$ cat config.mk
export PLATFORM = asap7
export DESIGN_NAME = addfield
export DESIGN_NICKNAME = d
export VERILOG_FILES = /design/src/rtl/addfield_pkg.sv /design/src/rtl/addfield_bytedelay.sv /design/src/rtl/addfield.sv
export SDC_FILE = /design/constraint.sdc
export NUM_CORES = 1
export LEC_CHECK = 0
export ABC_AREA = 0
export BUFFER_PORTS_ARGS = -buffer_cell BUFx2_ASAP7_75t_R
export CORE_ASPECT_RATIO = 1.5
export CORE_MARGIN = 1
export CORE_UTILIZATION = 54
export CORNER = BC
export CTS_CLUSTER_DIAMETER = 25
export DETAILED_ROUTE_END_ITERATION = 10
export HOLD_SLACK_MARGIN = 15.0
export PLACE_DENSITY = 0.77
export SETUP_SLACK_MARGIN = 10.0
export SLEW_MARGIN = 5
export SYNTH_ARGS = -nofsm -noshare
export SYNTH_HDL_FRONTEND = slang
export SYNTH_SLANG_ARGS = --single-unit
$ cat constraint.sdc
# times in ps, capacitances in fF
create_clock -name i_clk -period 220 [get_ports i_clk]
set_clock_uncertainty 5 [all_clocks]
set_input_delay 0 -clock i_clk [delete_from_list [all_inputs] [get_ports i_clk]]
set_output_delay 0 -clock i_clk [all_outputs]
set_load 1 [all_outputs]
$ cat src/rtl/addfield_pkg.sv
// Shared mode constants and state encoding for the addfield byte-stream field inserter.
`timescale 1ns/1ps
package addfield_pkg;

  localparam logic [1:0] ADDF_PASS    = 2'd0;
  localparam logic [1:0] ADDF_INSERT  = 2'd1;
  localparam logic [1:0] ADDF_REPLACE = 2'd2;

  typedef enum logic [2:0] {
    StIdle,
    StHead,
    StField,
    StBody,
    StDrain,
    StDrop
  } state_e;

  function automatic logic is_field_mode(input logic [1:0] mode);
    return (mode == ADDF_INSERT) || (mode == ADDF_REPLACE);
  endfunction

endpackage

$ cat src/rtl/addfield_bytedelay.sv
// Fixed-depth shift register of valid+byte pairs; holds the body bytes displaced by an inserted field.
`timescale 1ns/1ps
module bytedelay #(
  parameter int unsigned DEPTH = 6
) (
  input  logic       clk_i,
  input  logic       rst_ni,
  input  logic       valid_i,
  input  logic [7:0] data_i,
  output logic       valid_o,
  output logic [7:0] data_o
);

  logic [DEPTH-1:0][8:0] sr_q, sr_d;

  always_comb begin
    sr_d    = sr_q;
    sr_d[0] = {valid_i, data_i};
    for (int i = 1; i < int'(DEPTH); i++) begin
      sr_d[i] = sr_q[i-1];
    end
  end

  always_ff @(posedge clk_i or negedge rst_ni) begin
    if (!rst_ni) begin
      sr_q <= '0;
    end else begin
      sr_q <= sr_d;
    end
  end

  assign {valid_o, data_o} = sr_q[DEPTH-1];

endmodule

$ cat src/rtl/addfield.sv
// Inserts or overwrites FLEN constant bytes at byte OFFSET of every packet on a valid/byte stream.
`timescale 1ns/1ps
module addfield
  import addfield_pkg::*;
#(
  parameter int unsigned OFFSET = 6,
  parameter int unsigned FLEN   = 6
) (
  input  logic              i_clk,
  input  logic              i_reset_n,
  input  logic [1:0]        i_mode,
  input  logic [8*FLEN-1:0] i_field,
  input  logic              i_v,
  input  logic [7:0]        i_byte,
  output logic              o_v,
  output logic [7:0]        o_byte,
  output logic              o_busy,
  output logic              o_err
);

  localparam int unsigned PosW = $clog2(OFFSET + FLEN + 1);
  localparam int unsigned CntW = $clog2(FLEN + 1);
  localparam logic [PosW-1:0] PosMax  = PosW'(OFFSET + FLEN);
  localparam logic [PosW-1:0] PosOff  = PosW'(OFFSET);
  localparam logic [CntW-1:0] CntLast = CntW'(FLEN - 1);
  localparam logic [CntW-1:0] CntFull = CntW'(FLEN);

  state_e            state_q, state_d;
  logic [PosW-1:0]   pos_q, pos_d;
  logic [CntW-1:0]   fcnt_q, fcnt_d;
  logic [CntW-1:0]   dcnt_q, dcnt_d;
  logic [1:0]        mode_q, mode_d;
  logic [8*FLEN-1:0] field_q, field_d;
  logic              o_v_q, o_v_d;
  logic [7:0]        o_byte_q, o_byte_d;
  logic              o_err_q, o_err_d;

  logic              tap_v;
  logic [7:0]        tap_byte;
  logic              start;
  logic [PosW-1:0]   pos_inc;
  logic [7:0]        field_byte;
  logic              drain_from_field;

  bytedelay #(
    .DEPTH (FLEN)
  ) u_body_delay (
    .clk_i   (i_clk),
    .rst_ni  (i_reset_n),
    .valid_i (i_v),
    .data_i  (i_byte),
    .valid_o (tap_v),
    .data_o  (tap_byte)
  );

  assign pos_inc          = (pos_q == PosMax) ? pos_q : pos_q + PosW'(1);
  assign field_byte       = field_q[8*FLEN-1 -: 8];
  // Field bytes still owed take priority over the delayed body while draining.
  assign drain_from_field = (fcnt_q != CntFull);

  always_comb begin
    state_d  = state_q;
    pos_d    = pos_q;
    fcnt_d   = fcnt_q;
    dcnt_d   = dcnt_q;
    mode_d   = mode_q;
    field_d  = field_q;
    o_v_d    = 1'b0;
    o_byte_d = 8'h00;
    o_err_d  = 1'b0;
    start    = 1'b0;

    unique case (state_q)
      StIdle: start = i_v;
      StHead: begin
        if (i_v) begin
          o_v_d    = 1'b1;
          o_byte_d = i_byte;
          pos_d    = pos_inc;
          if (pos_inc == PosOff && is_field_mode(mode_q)) state_d = StField;
        end else begin
          state_d = StIdle;
        end
      end
      StField: begin
        if (mode_q == ADDF_INSERT || i_v) begin
          o_v_d    = 1'b1;
          o_byte_d = field_byte;
          field_d  = field_q << 8;
          fcnt_d   = fcnt_q + CntW'(1);
        end
        if (i_v) begin
          pos_d = pos_inc;
          if (fcnt_q == CntLast) state_d = StBody;
        end else if (mode_q == ADDF_INSERT) begin
          state_d = StDrain;
          dcnt_d  = '0;
        end else begin
          state_d = StIdle;
        end
      end
      StBody: begin
        if (mode_q == ADDF_INSERT) begin
          o_v_d    = tap_v;
          o_byte_d = tap_byte;
        end else begin
          o_v_d    = i_v;
          o_byte_d = i_byte;
        end
        if (i_v) begin
          pos_d = pos_inc;
        end else if (mode_q == ADDF_INSERT) begin
          state_d = StDrain;
          dcnt_d  = '0;
        end else begin
          state_d = StIdle;
        end
      end
      StDrain: begin
        o_v_d    = drain_from_field | tap_v;
        o_byte_d = drain_from_field ? field_byte : tap_byte;
        if (drain_from_field) begin
          field_d = field_q << 8;
          fcnt_d  = fcnt_q + CntW'(1);
        end
        // The final drain slot carries no data, so a packet may start there back-to-back.
        if (dcnt_q == CntLast) begin
          state_d = StIdle;
          start   = i_v;
        end else begin
          dcnt_d = dcnt_q + CntW'(1);
          if (i_v) begin
            state_d = StDrop;
            o_err_d = 1'b1;
          end
        end
      end
      StDrop: begin
        if (dcnt_q != CntFull) begin
          o_v_d    = drain_from_field | tap_v;
          o_byte_d = drain_from_field ? field_byte : tap_byte;
          if (drain_from_field) begin
            field_d = field_q << 8;
            fcnt_d  = fcnt_q + CntW'(1);
          end
          dcnt_d = dcnt_q + CntW'(1);
        end
        if (!i_v && dcnt_q >= CntLast) state_d = StIdle;
      end
      default: state_d = StIdle;
    endcase

    if (start) begin
      state_d  = (PosOff == PosW'(1) && is_field_mode(i_mode)) ? StField : StHead;
      mode_d   = i_mode;
      field_d  = i_field;
      pos_d    = PosW'(1);
      fcnt_d   = '0;
      dcnt_d   = '0;
      o_v_d    = 1'b1;
      o_byte_d = i_byte;
    end

    if (state_d == StIdle) pos_d = '0;
  end

  always_ff @(posedge i_clk or negedge i_reset_n) begin
    if (!i_reset_n) begin
      state_q  <= StIdle;
      pos_q    <= '0;
      fcnt_q   <= '0;
      dcnt_q   <= '0;
      mode_q   <= ADDF_PASS;
      field_q  <= '0;
      o_v_q    <= 1'b0;
      o_byte_q <= 8'h00;
      o_err_q  <= 1'b0;
    end else begin
      state_q  <= state_d;
      pos_q    <= pos_d;
      fcnt_q   <= fcnt_d;
      dcnt_q   <= dcnt_d;
      mode_q   <= mode_d;
      field_q  <= field_d;
      o_v_q    <= o_v_d;
      o_byte_q <= o_byte_d;
      o_err_q  <= o_err_d;
    end
  end

  assign o_v    = o_v_q;
  assign o_byte = o_byte_q;
  assign o_err  = o_err_q;
  assign o_busy = (state_q != StIdle);

endmodule

**Word-level counts from Yosys, hierarchy flattened**

Index checks and enable logic that the tools add are counted.

- Register bits after elaboration: 127
- Input bits: 61
- Output and inout port bits: 11
- Logic and storage cells: 104

- Add/subtract/negate cells: 3
- Magnitude comparators: 1
- Eq/ne operators: 18
- Muxes and demuxes: 49
- Bitwise logic cells: 1
- Reductions and logical operators: 17

Operator list:

| operator | number |
|---|---|
| two-way mux 48 bit | 4 |
| one-hot mux 48 bit (3 select lines) | 1 |
| two-way mux 3 bit | 19 |
| two-way mux 8 bit | 6 |
| one-hot mux 8 bit (5 select lines) | 1 |
| two-way mux 4 bit | 5 |
| one-hot mux 3 bit (3 select lines) | 2 |
| one-hot mux 3 bit (6 select lines) | 1 |
| inequality test 3 bit, second input constant | 5 |
| equality test 3 bit, second input constant | 4 |
| nonzero test 3 bit | 3 |
| two-way mux 1 bit | 8 |
| nonzero test 4 bit | 2 |
| adder 3 x 1 -> 3 bit, second input constant | 2 |
| equality test 3 x 2 -> 1 bit, second input constant | 2 |
| zero test 3 bit | 2 |
| one-hot mux 1 bit (5 select lines) | 1 |
| AND reduction 5 bit | 1 |
| adder 4 x 1 -> 4 bit, second input constant | 1 |
| equality test 4 x 3 -> 1 bit, second input constant | 1 |
| equality test 4 bit, second input constant | 1 |
| equality test 3 x 1 -> 1 bit, second input constant | 1 |
| >= comparator 3 bit, second input constant | 1 |
| inequality test 3 x 1 -> 1 bit, second input constant | 1 |
| 12 further kinds | 14 |

**Logic depth before layout (Yosys ltp)**

Gate-level depths: netlist of the first run.

- Word-level depth: 11
- Depth in mapped cells: 8
- Depth with buffers taken out: 5

**By module**

Synthesis of the first run repeated with hierarchy kept, for this count alone.

- Cell total of the unflattened synthesis: 536
- Area, all modules: 83.237 um2

Modules (own cells, without submodules):

| module | times used | cells an instance | area each (um2) | seq. area each (um2) |
|---|---|---|---|---|
| addfield | 1 | 427 | 58.787 | 27.673 |
| bytedelay | 1 | 109 | 24.451 | 20.470 |

**Least setup slack after synthesis of the first run**

OpenSTA, ideal clock, no wires.

- Path type: register -> register
- Start point: reg dcnt_q[1]
- End point: reg field_q[18]
- Arrival: 194.3 ps
- Data required time: 209.1 ps
- Setup slack: 14.7 ps
- Cell stages (with the launch flop): 8
- Path through: DFFASRHQNx1 INVx1 AND4x1 OA33x2 BUFx3 BUFx3 OR3x1 OA211x2

- Longest elaborated chain between the ends: 5

Ends and longest elaborated chain:

| what | RTL line | RTL |
|---|---|---|
| from (decl) | addfield.sv:31 | `logic [CntW-1:0] dcnt_q, dcnt_d;` |
| from (signal assigned) | addfield.sv:182 | `dcnt_q <= dcnt_d;` |
| equality test 3 bit | addfield.sv:127 | `if (dcnt_q == CntLast) begin` |
| two-way mux 1 bit | addfield.sv:127 |  |
| one-hot mux 1 bit (2 select lines) | addfield.sv:73 | `unique case (state_q)` |
| inequality test 3 bit (no source line) or nonzero test 4 bit (tied branches) | n/a |  |
| AND reduction 3 bit (no source line) | n/a |  |
| to (signal assigned) | addfield.sv:184 | `field_q <= field_d;` |
| to (decl) | addfield.sv:33 | `logic [8*FLEN-1:0] field_q, field_d;` |

Parallel ways exist; a longest one is shown, timed or not.
A chain may end at the register's enable or synchronous reset.

**Worst setup path after layout of the first run**

- Start point: reg state_q[2]
- End point: reg field_q[35]

- Longest elaborated chain between the ends: 4

Ends and longest elaborated chain:

| what | RTL line | RTL |
|---|---|---|
| from (decl) | addfield.sv:28 | `state_e state_q, state_d;` |
| from (signal assigned) | addfield.sv:169 | `state_q <= StIdle;` |
| from (signal assigned) | addfield.sv:179 | `state_q <= state_d;` |
| equality test 3 bit or zero test 3 bit (tied branches) | addfield.sv:73 |  |
| one-hot mux 1 bit (2 select lines) | addfield.sv:73 |  |
| inequality test 3 bit (no source line) or nonzero test 4 bit (tied branches) | n/a |  |
| AND reduction 3 bit (no source line) | n/a |  |

Parallel ways exist; a longest one is shown, timed or not.

==> impl_metrics.json, run 1 <==
{
  "grt_pass1_wl_um": 2950,
  "ys_seq_area_frac": 0.593,
  "async_flop_share": 1.00,
  "crit_required_ps": 273,
  "syn2layout_area_growth_pct": 57.9,
  "grt_busiest_layer": "M3",
  "fin_setup_tns_ps": -13.1,
  "drive_gt1_frac": 0.514,
  "post-route-min-period_ps": 222,
  "grt_pass1_vias": 6264,
  "yosys.area.top_type": "DFFASRHQNx1",
  "ant_nets": 0,
  "hold_viol_final": 0,
  "yosys.area.top_type_share": 0.593,
  "grt_util_m4": 0.0334,
  "clock_path_buffers": 2,
  "die_h_um": 17.0,
  "grt_setup_unrepaired": "yes",
  "cp-end-kind": "flip-flop",
  "cts_buffers": 17,
  "setup_viol": 9,
  "grtUsagem3": 0.247,
  "path_clk_slew_ps": 14,
  "powerDensity_mw_per_mm2": 20200,
  "ys_warn_count": 1,
  "drt-initial-drc-count": 278,
  "vias": 8276,
  "ys.flop_type": "DFFASRHQNx1",
  "initial_core_util": 0.550,
  "drt-vias-per-instance": 6.65,
  "fp.dieArea_sq_um": 204,
  "nets": 1183,
  "outcome": "finished with violations",
  "grt_start_max_net_pins": 83,
  "path_class": "flip-flop to flip-flop",
  "total_leakage_power_nw": 63.8,
  "placed_cells": 838,
  "clock-sinks": 127,
  "total_power_w": 0.00259,
  "netlist_instances": 536,
  "synth_cell_types": 34,
  "dp_hpwl_um": 1100,
  "overflow": 0,
  "route.detailed.drc": 0,
  "num_rows": 55,
  "avgSynthCellArea_sq_um": 0.151,
  "finalNonFillerCells": 1245,
  "utilization": 0.869,
  "drt-total-wl_um": 2750,
  "place_congestion": 0.546,
  "dr.pass1.iters": 4,
  "crit_path_start_kind": "flip-flop",
  "max_freq_ghz": 4.50,
  "hp-class": "input port to flip-flop",
  "io_pins": 72,
  "die_w_um": 12.0,
  "io_buffers": 71,
  "final_area_sq_um": 128,
  "route.detailed.wl_per_inst_um": 2.21,
  "critical_path_arrival_ps": 275,
  "cts_tree": "built",
  "ys_ff_latch": 127,
  "finalCritPeriodShare": 1.01,
  "finalWorstSetupSlack_ps": -2.33,
  "cts_root_buf": "BUFx4",
  "violations": "negative setup slack",
  "clkLatencyLatePin_ps": 64,
  "synth_area_sq_um": 81.2,
  "grt_use_m2": 0.232,
  "maxCapViolCount": 0,
  "worstMarginPinSlew_ps": 228,
  "place_area_sq_um": 95.0,
  "htreeDepth": 4,
  "slew_violations": 0,
  "vdd_ir_drop_max_v": 0.00877,
  "slew_headroom": 0.289,
  "core_area_sq_um": 148,
  "grt_use_total": 0.111,
  "cp_max_fo": 39,
  "antennaDiodeCount": 0,
  "yosys-top-cells-area": "DFFASRHQNx1, OR3x1, INVx1"
}
## per-layer routing
metal / wire (um) / part of all wire
M7: 10 / 0.0036
M6: 0 / 0
M5: 183 / 0.067
M4: 327 / 0.12
M3: 1570 / 0.57
M2: 651 / 0.24
## critical path, cell delays in order, from the launching register on
cell and delay, ps:
DFFASRHQNx1 46, BUFx3 25, AO31x2 24, AND2x2 23, BUFx6f 23, OR3x1 27, OA211x2 29
## what timing repair did
action                                 CTS  global route
cloned                                   1             0
hold buffers                           179           190
gates resized for setup                  4             7
pin swaps                                0             4
setup buffers                            4             1
setup endpoints to repair               42            47
endpoints found under the hold margin  203            56
## Yosys cell counts (2+ instances only)
master / instances
NAND2x1: 7
BUFx3: 11
DFFASRHQNx1: 127
OR4x1: 3
AO21x1: 23
AND2x2: 12
INVx1: 127
NOR2x1: 3
OA211x2: 42
AO32x1: 13
AND4x1: 7
AND3x1: 20
OA21x2: 9
OR3x1: 90
BUFx6f: 5
BUFx2: 16
OAI21x1: 2
OR2x2: 3
## path summary, 6_finish.rpt
path	startpoint	endpoint	depth (start not counted)	slack, ps
hold reg to reg	u_body_delay.sr_d[10]	u_body_delay.sr_d[19]	1	23
min in group asynchronous	i_reset_n	u_body_delay.data_o[0]	9	24
setup reg to reg	state_q[2]	field_q[35]	6	-2
max in group asynchronous	i_reset_n	field_q[23]	9	106
setup / recovery	state_q[2]	field_q[35]	6	-2
hold / removal	i_field[2]	field_q[2]	8	16
## area by class of cell
cell class	count	area [sq um]
Multi-Input combinational cell	246	24.3
Timing Repair Buffer	474	35.8
Sequential cell	127	48.1
Clock buffer	18	3.54
Tap cell	110	3.21
Tie cell	127	5.55
Inverter	129	5.72
Fill cell	430	19.4
Clock inverter	14	1.91
## registers in the layout, summed over array words and instances (netlist names)
register	count
dcnt_q	3
fcnt_q	3
field_q	48
mode_q	2
o_byte	8
o_err	1
o_v	1
pos_q	4
state_q	3
u_body_delay.data_o	8
u_body_delay.sr_d	45
u_body_delay.valid_o	1
## kinds of logic after synthesis
kind of cell	synth area share
AND/OR/NAND/NOR	0.161
flip-flops	0.593
AO/OA/AOI/OAI	0.135
XOR/XNOR	0.00395
buffers and inverters	0.107
other	0.000539
## power breakdown
group / leakage, nW / total (W) / internal [W] / switching (W)
clock network: 4.34 / 0.000927 / 0.000493 / 0.000434
logic: 44.5 / 0.000737 / 0.000385 / 0.000352
registers: 14.9 / 0.000930 / 0.000871 / 0.0000590
## per-stage QoR
step | hold slack (ps) | setup WS [ps]
2_1_floorplan | -21.9 | 14.7
3_3_place_gp | -3.03 | 12.1
3_5_place_dp | -2.98 | 8.79
4_1_cts | -31.3 | 5.67
5_1_grt | 16.6 | -2.57
6_report | 16.3 | -2.33
## layout by cell type (no fill, tap or decap), types with 7 or more instances in the layout
cell	synthesis	layout
OR3x1	90	90
INVx1	127	127
NAND2x1	7	7
BUFx6f	5	11
BUFx2	16	439
AO32x1	13	13
AO21x1	23	23
BUFx3	11	22
OA211x2	42	42
OA21x2	9	9
DFFASRHQNx1	127	127
BUFx10	0	16
AND3x1	20	19
TIEHIx1	1	127
AND4x1	7	7
AND2x2	12	12
Power figures use the tool's default switching activity.
==> inputs of run 2 (changes only) <==
- SETUP_SLACK_MARGIN: 10.0 -> 50.0
==> run 2 against run 1 <==
Via count up 2.3%; combinational power up 3.4%; first-iteration DRC count down 1.1%; clock power up 12%; final cell count unchanged; cell area up 0.76%; maximum frequency down 1.2%; critical endpoint is now field_q[36]; the flow still finishes with violations (negative setup slack); count of clock-buffer cells in the layout up 7; core utilization up 0.66 points; critical path depth unchanged; sequential share of layout area down 0.28 points; routed wire length up 9.5%.
==> impl_metrics.json, run 2 (synthesized netlist as in run 1, its figures left out) <==
{
  "clock-sinks": 127,
  "hp-class": "input port to flip-flop",
  "grt_start_max_net_pins": 54,
  "crit_slowest_cell": "DFFASRHQNx1",
  "top_register": "field_q",
  "finalCritPeriodShare": 1.02,
  "core_area_sq_um": 148,
  "fp.dieArea_sq_um": 204,
  "hold_viol_final": 0,
  "die_h_um": 17.0,
  "grt_use_total": 0.110,
  "maxCapViolCount": 0,
  "critical_path_arrival_ps": 277,
  "grt_pass1_wl_um": 2940,
  "htreeDepth": 4,
  "largest_register_ffs": 48,
  "powerDensity_mw_per_mm2": 21100,
  "cts_tree": "built",
  "crit_chain": "INVx5 -> OR4x1 -> AO32x2 -> BUFx6f -> OR3x1 -> OA211x2",
  "ant_nets": 0,
  "grt_pass1_vias": 6373,
  "num_rows": 55,
  "critical-path-max-stage-delay_ps": 56,
  "worstMarginPinSlew_ps": 110,
  "layout_commonest_cell": "BUFx2",
  "drive_gt1_frac": 0.518,
  "io_buffers": 71,
  "violations": "negative setup slack",
  "slew_violations": 0,
  "outcome": "finished with violations",
  "path_class": "flip-flop to flip-flop",
  "drt-vias-per-instance": 6.80,
  "setup_viol": 26,
  "initial_core_util": 0.550,
  "cp_max_fo": 24,
  "route.detailed.drc": 0,
  "cts_buffers": 17,
  "total_leakage_power_nw": 66.3,
  "cp-end-kind": "flip-flop",
  "antennaDiodeCount": 0,
  "utilization": 0.875,
  "grt_setup_unrepaired": "yes",
  "overflow": 0,
  "route.detailed.wl_per_inst_um": 2.42,
  "crit_path_start_kind": "flip-flop",
  "vias": 8465,
  "crit_required_ps": 272,
  "layout_common_cells": "BUFx2, DFFASRHQNx1, TIEHIx1",
  "post-route-min-period_ps": 225,
  "io_pins": 72,
  "total_power_w": 0.00273,
  "drt-initial-drc-count": 275,
  "finalWorstSetupSlack_ps": -5.05,
  "dp_hpwl_um": 1080,
  "nets": 1184,
  "hold_ws_ps": 16.6,
  "syn2layout_area_growth_pct": 59.1,
  "clkLatencyLatePin_ps": 64,
  "clock_path_buffers": 2,
  "vdd_ir_drop_max_v": 0.0112,
  "cts_root_buf": "BUFx4",
  "drt-total-wl_um": 3010,
  "path_clk_slew_ps": 12,
  "die_w_um": 12.0,
  "place_congestion": 0.546,
  "dr.pass1.iters": 4,
  "max_freq_ghz": 4.44,
  "slew_headroom": 0.655
}
==> run 2: cell type report <==
cell class,count,area (sq um)
clock buffer,25,5.00
clock inverter,6,0.510
fill,440,18.4
inverter,129,5.76
multi-input combinational,246,24.6
sequential,127,48.1
tap,110,3.21
tie,127,5.55
timing repair buffer,475,36.4
==> run 2: power by group <==
group / internal [W] / leakage (nW) / switching [W]
registers: 0.000871 / 14.9 / 0.0000627
logic: 0.000395 / 46.2 / 0.000367
clock network: 0.000648 / 5.10 / 0.000387
total: 0.00191 / 66.3 / 0.000817
==> run 2: per-layer routing <==
layer  vias up  routed length, um  track usage
M7           -                  9            0
M6           4                  5            0
M5          11                216       0.0322
M4         196                376       0.0307
M3        1084               1700        0.255
M2        4356                698        0.219
M1        2814                  -            -
==> run 2: final timing paths <==
check	startpoint	endpoint	slack, ps	cells past startpoint
setup / recovery	dcnt_q[0]	field_q[36]	-5	6
hold / removal	i_field[1]	field_q[1]	17	8
setup reg to reg	dcnt_q[0]	field_q[36]	-5	6
hold reg to reg	u_body_delay.sr_d[34]	u_body_delay.sr_d[43]	23	1
max in group asynchronous	i_reset_n	field_q[6]	133	9
min in group asynchronous	i_reset_n	u_body_delay.sr_d[10]	25	9
==> run 2: critical path, delay by kind of cell (launching register included) <==
kind,cells,cell delay (ps)
AOI/OAI and AO/OA,2,63
and+or+nand+nor,2,57
DFF,1,56
buffers and inverters,2,31
==> run 2: stage by stage <==
step / setup TNS (ps) / area, sq um / cells / setup slack (ps)
after floorplan: 0 / 87.5 / 662 / 16.6
after global placement: 0 / 94.7 / 830 / 13.1
after detailed placement: 0 / 94.7 / 830 / 10.1
after CTS: 0 / 115 / 1049 / 9.71
after global routing: -81.6 / 129 / 1245 / -7.47
final: -45.0 / 129 / 1245 / -5.05
==> run 2: timing repair <==
item,4_1_cts,5_1_grt
endpoints found under the hold margin,205,55
hold buffers,177,192
gates resized for setup,15,6
cloned,3,1
endpoints found under the setup margin,71,71
pin swaps,7,5
setup buffers,8,3
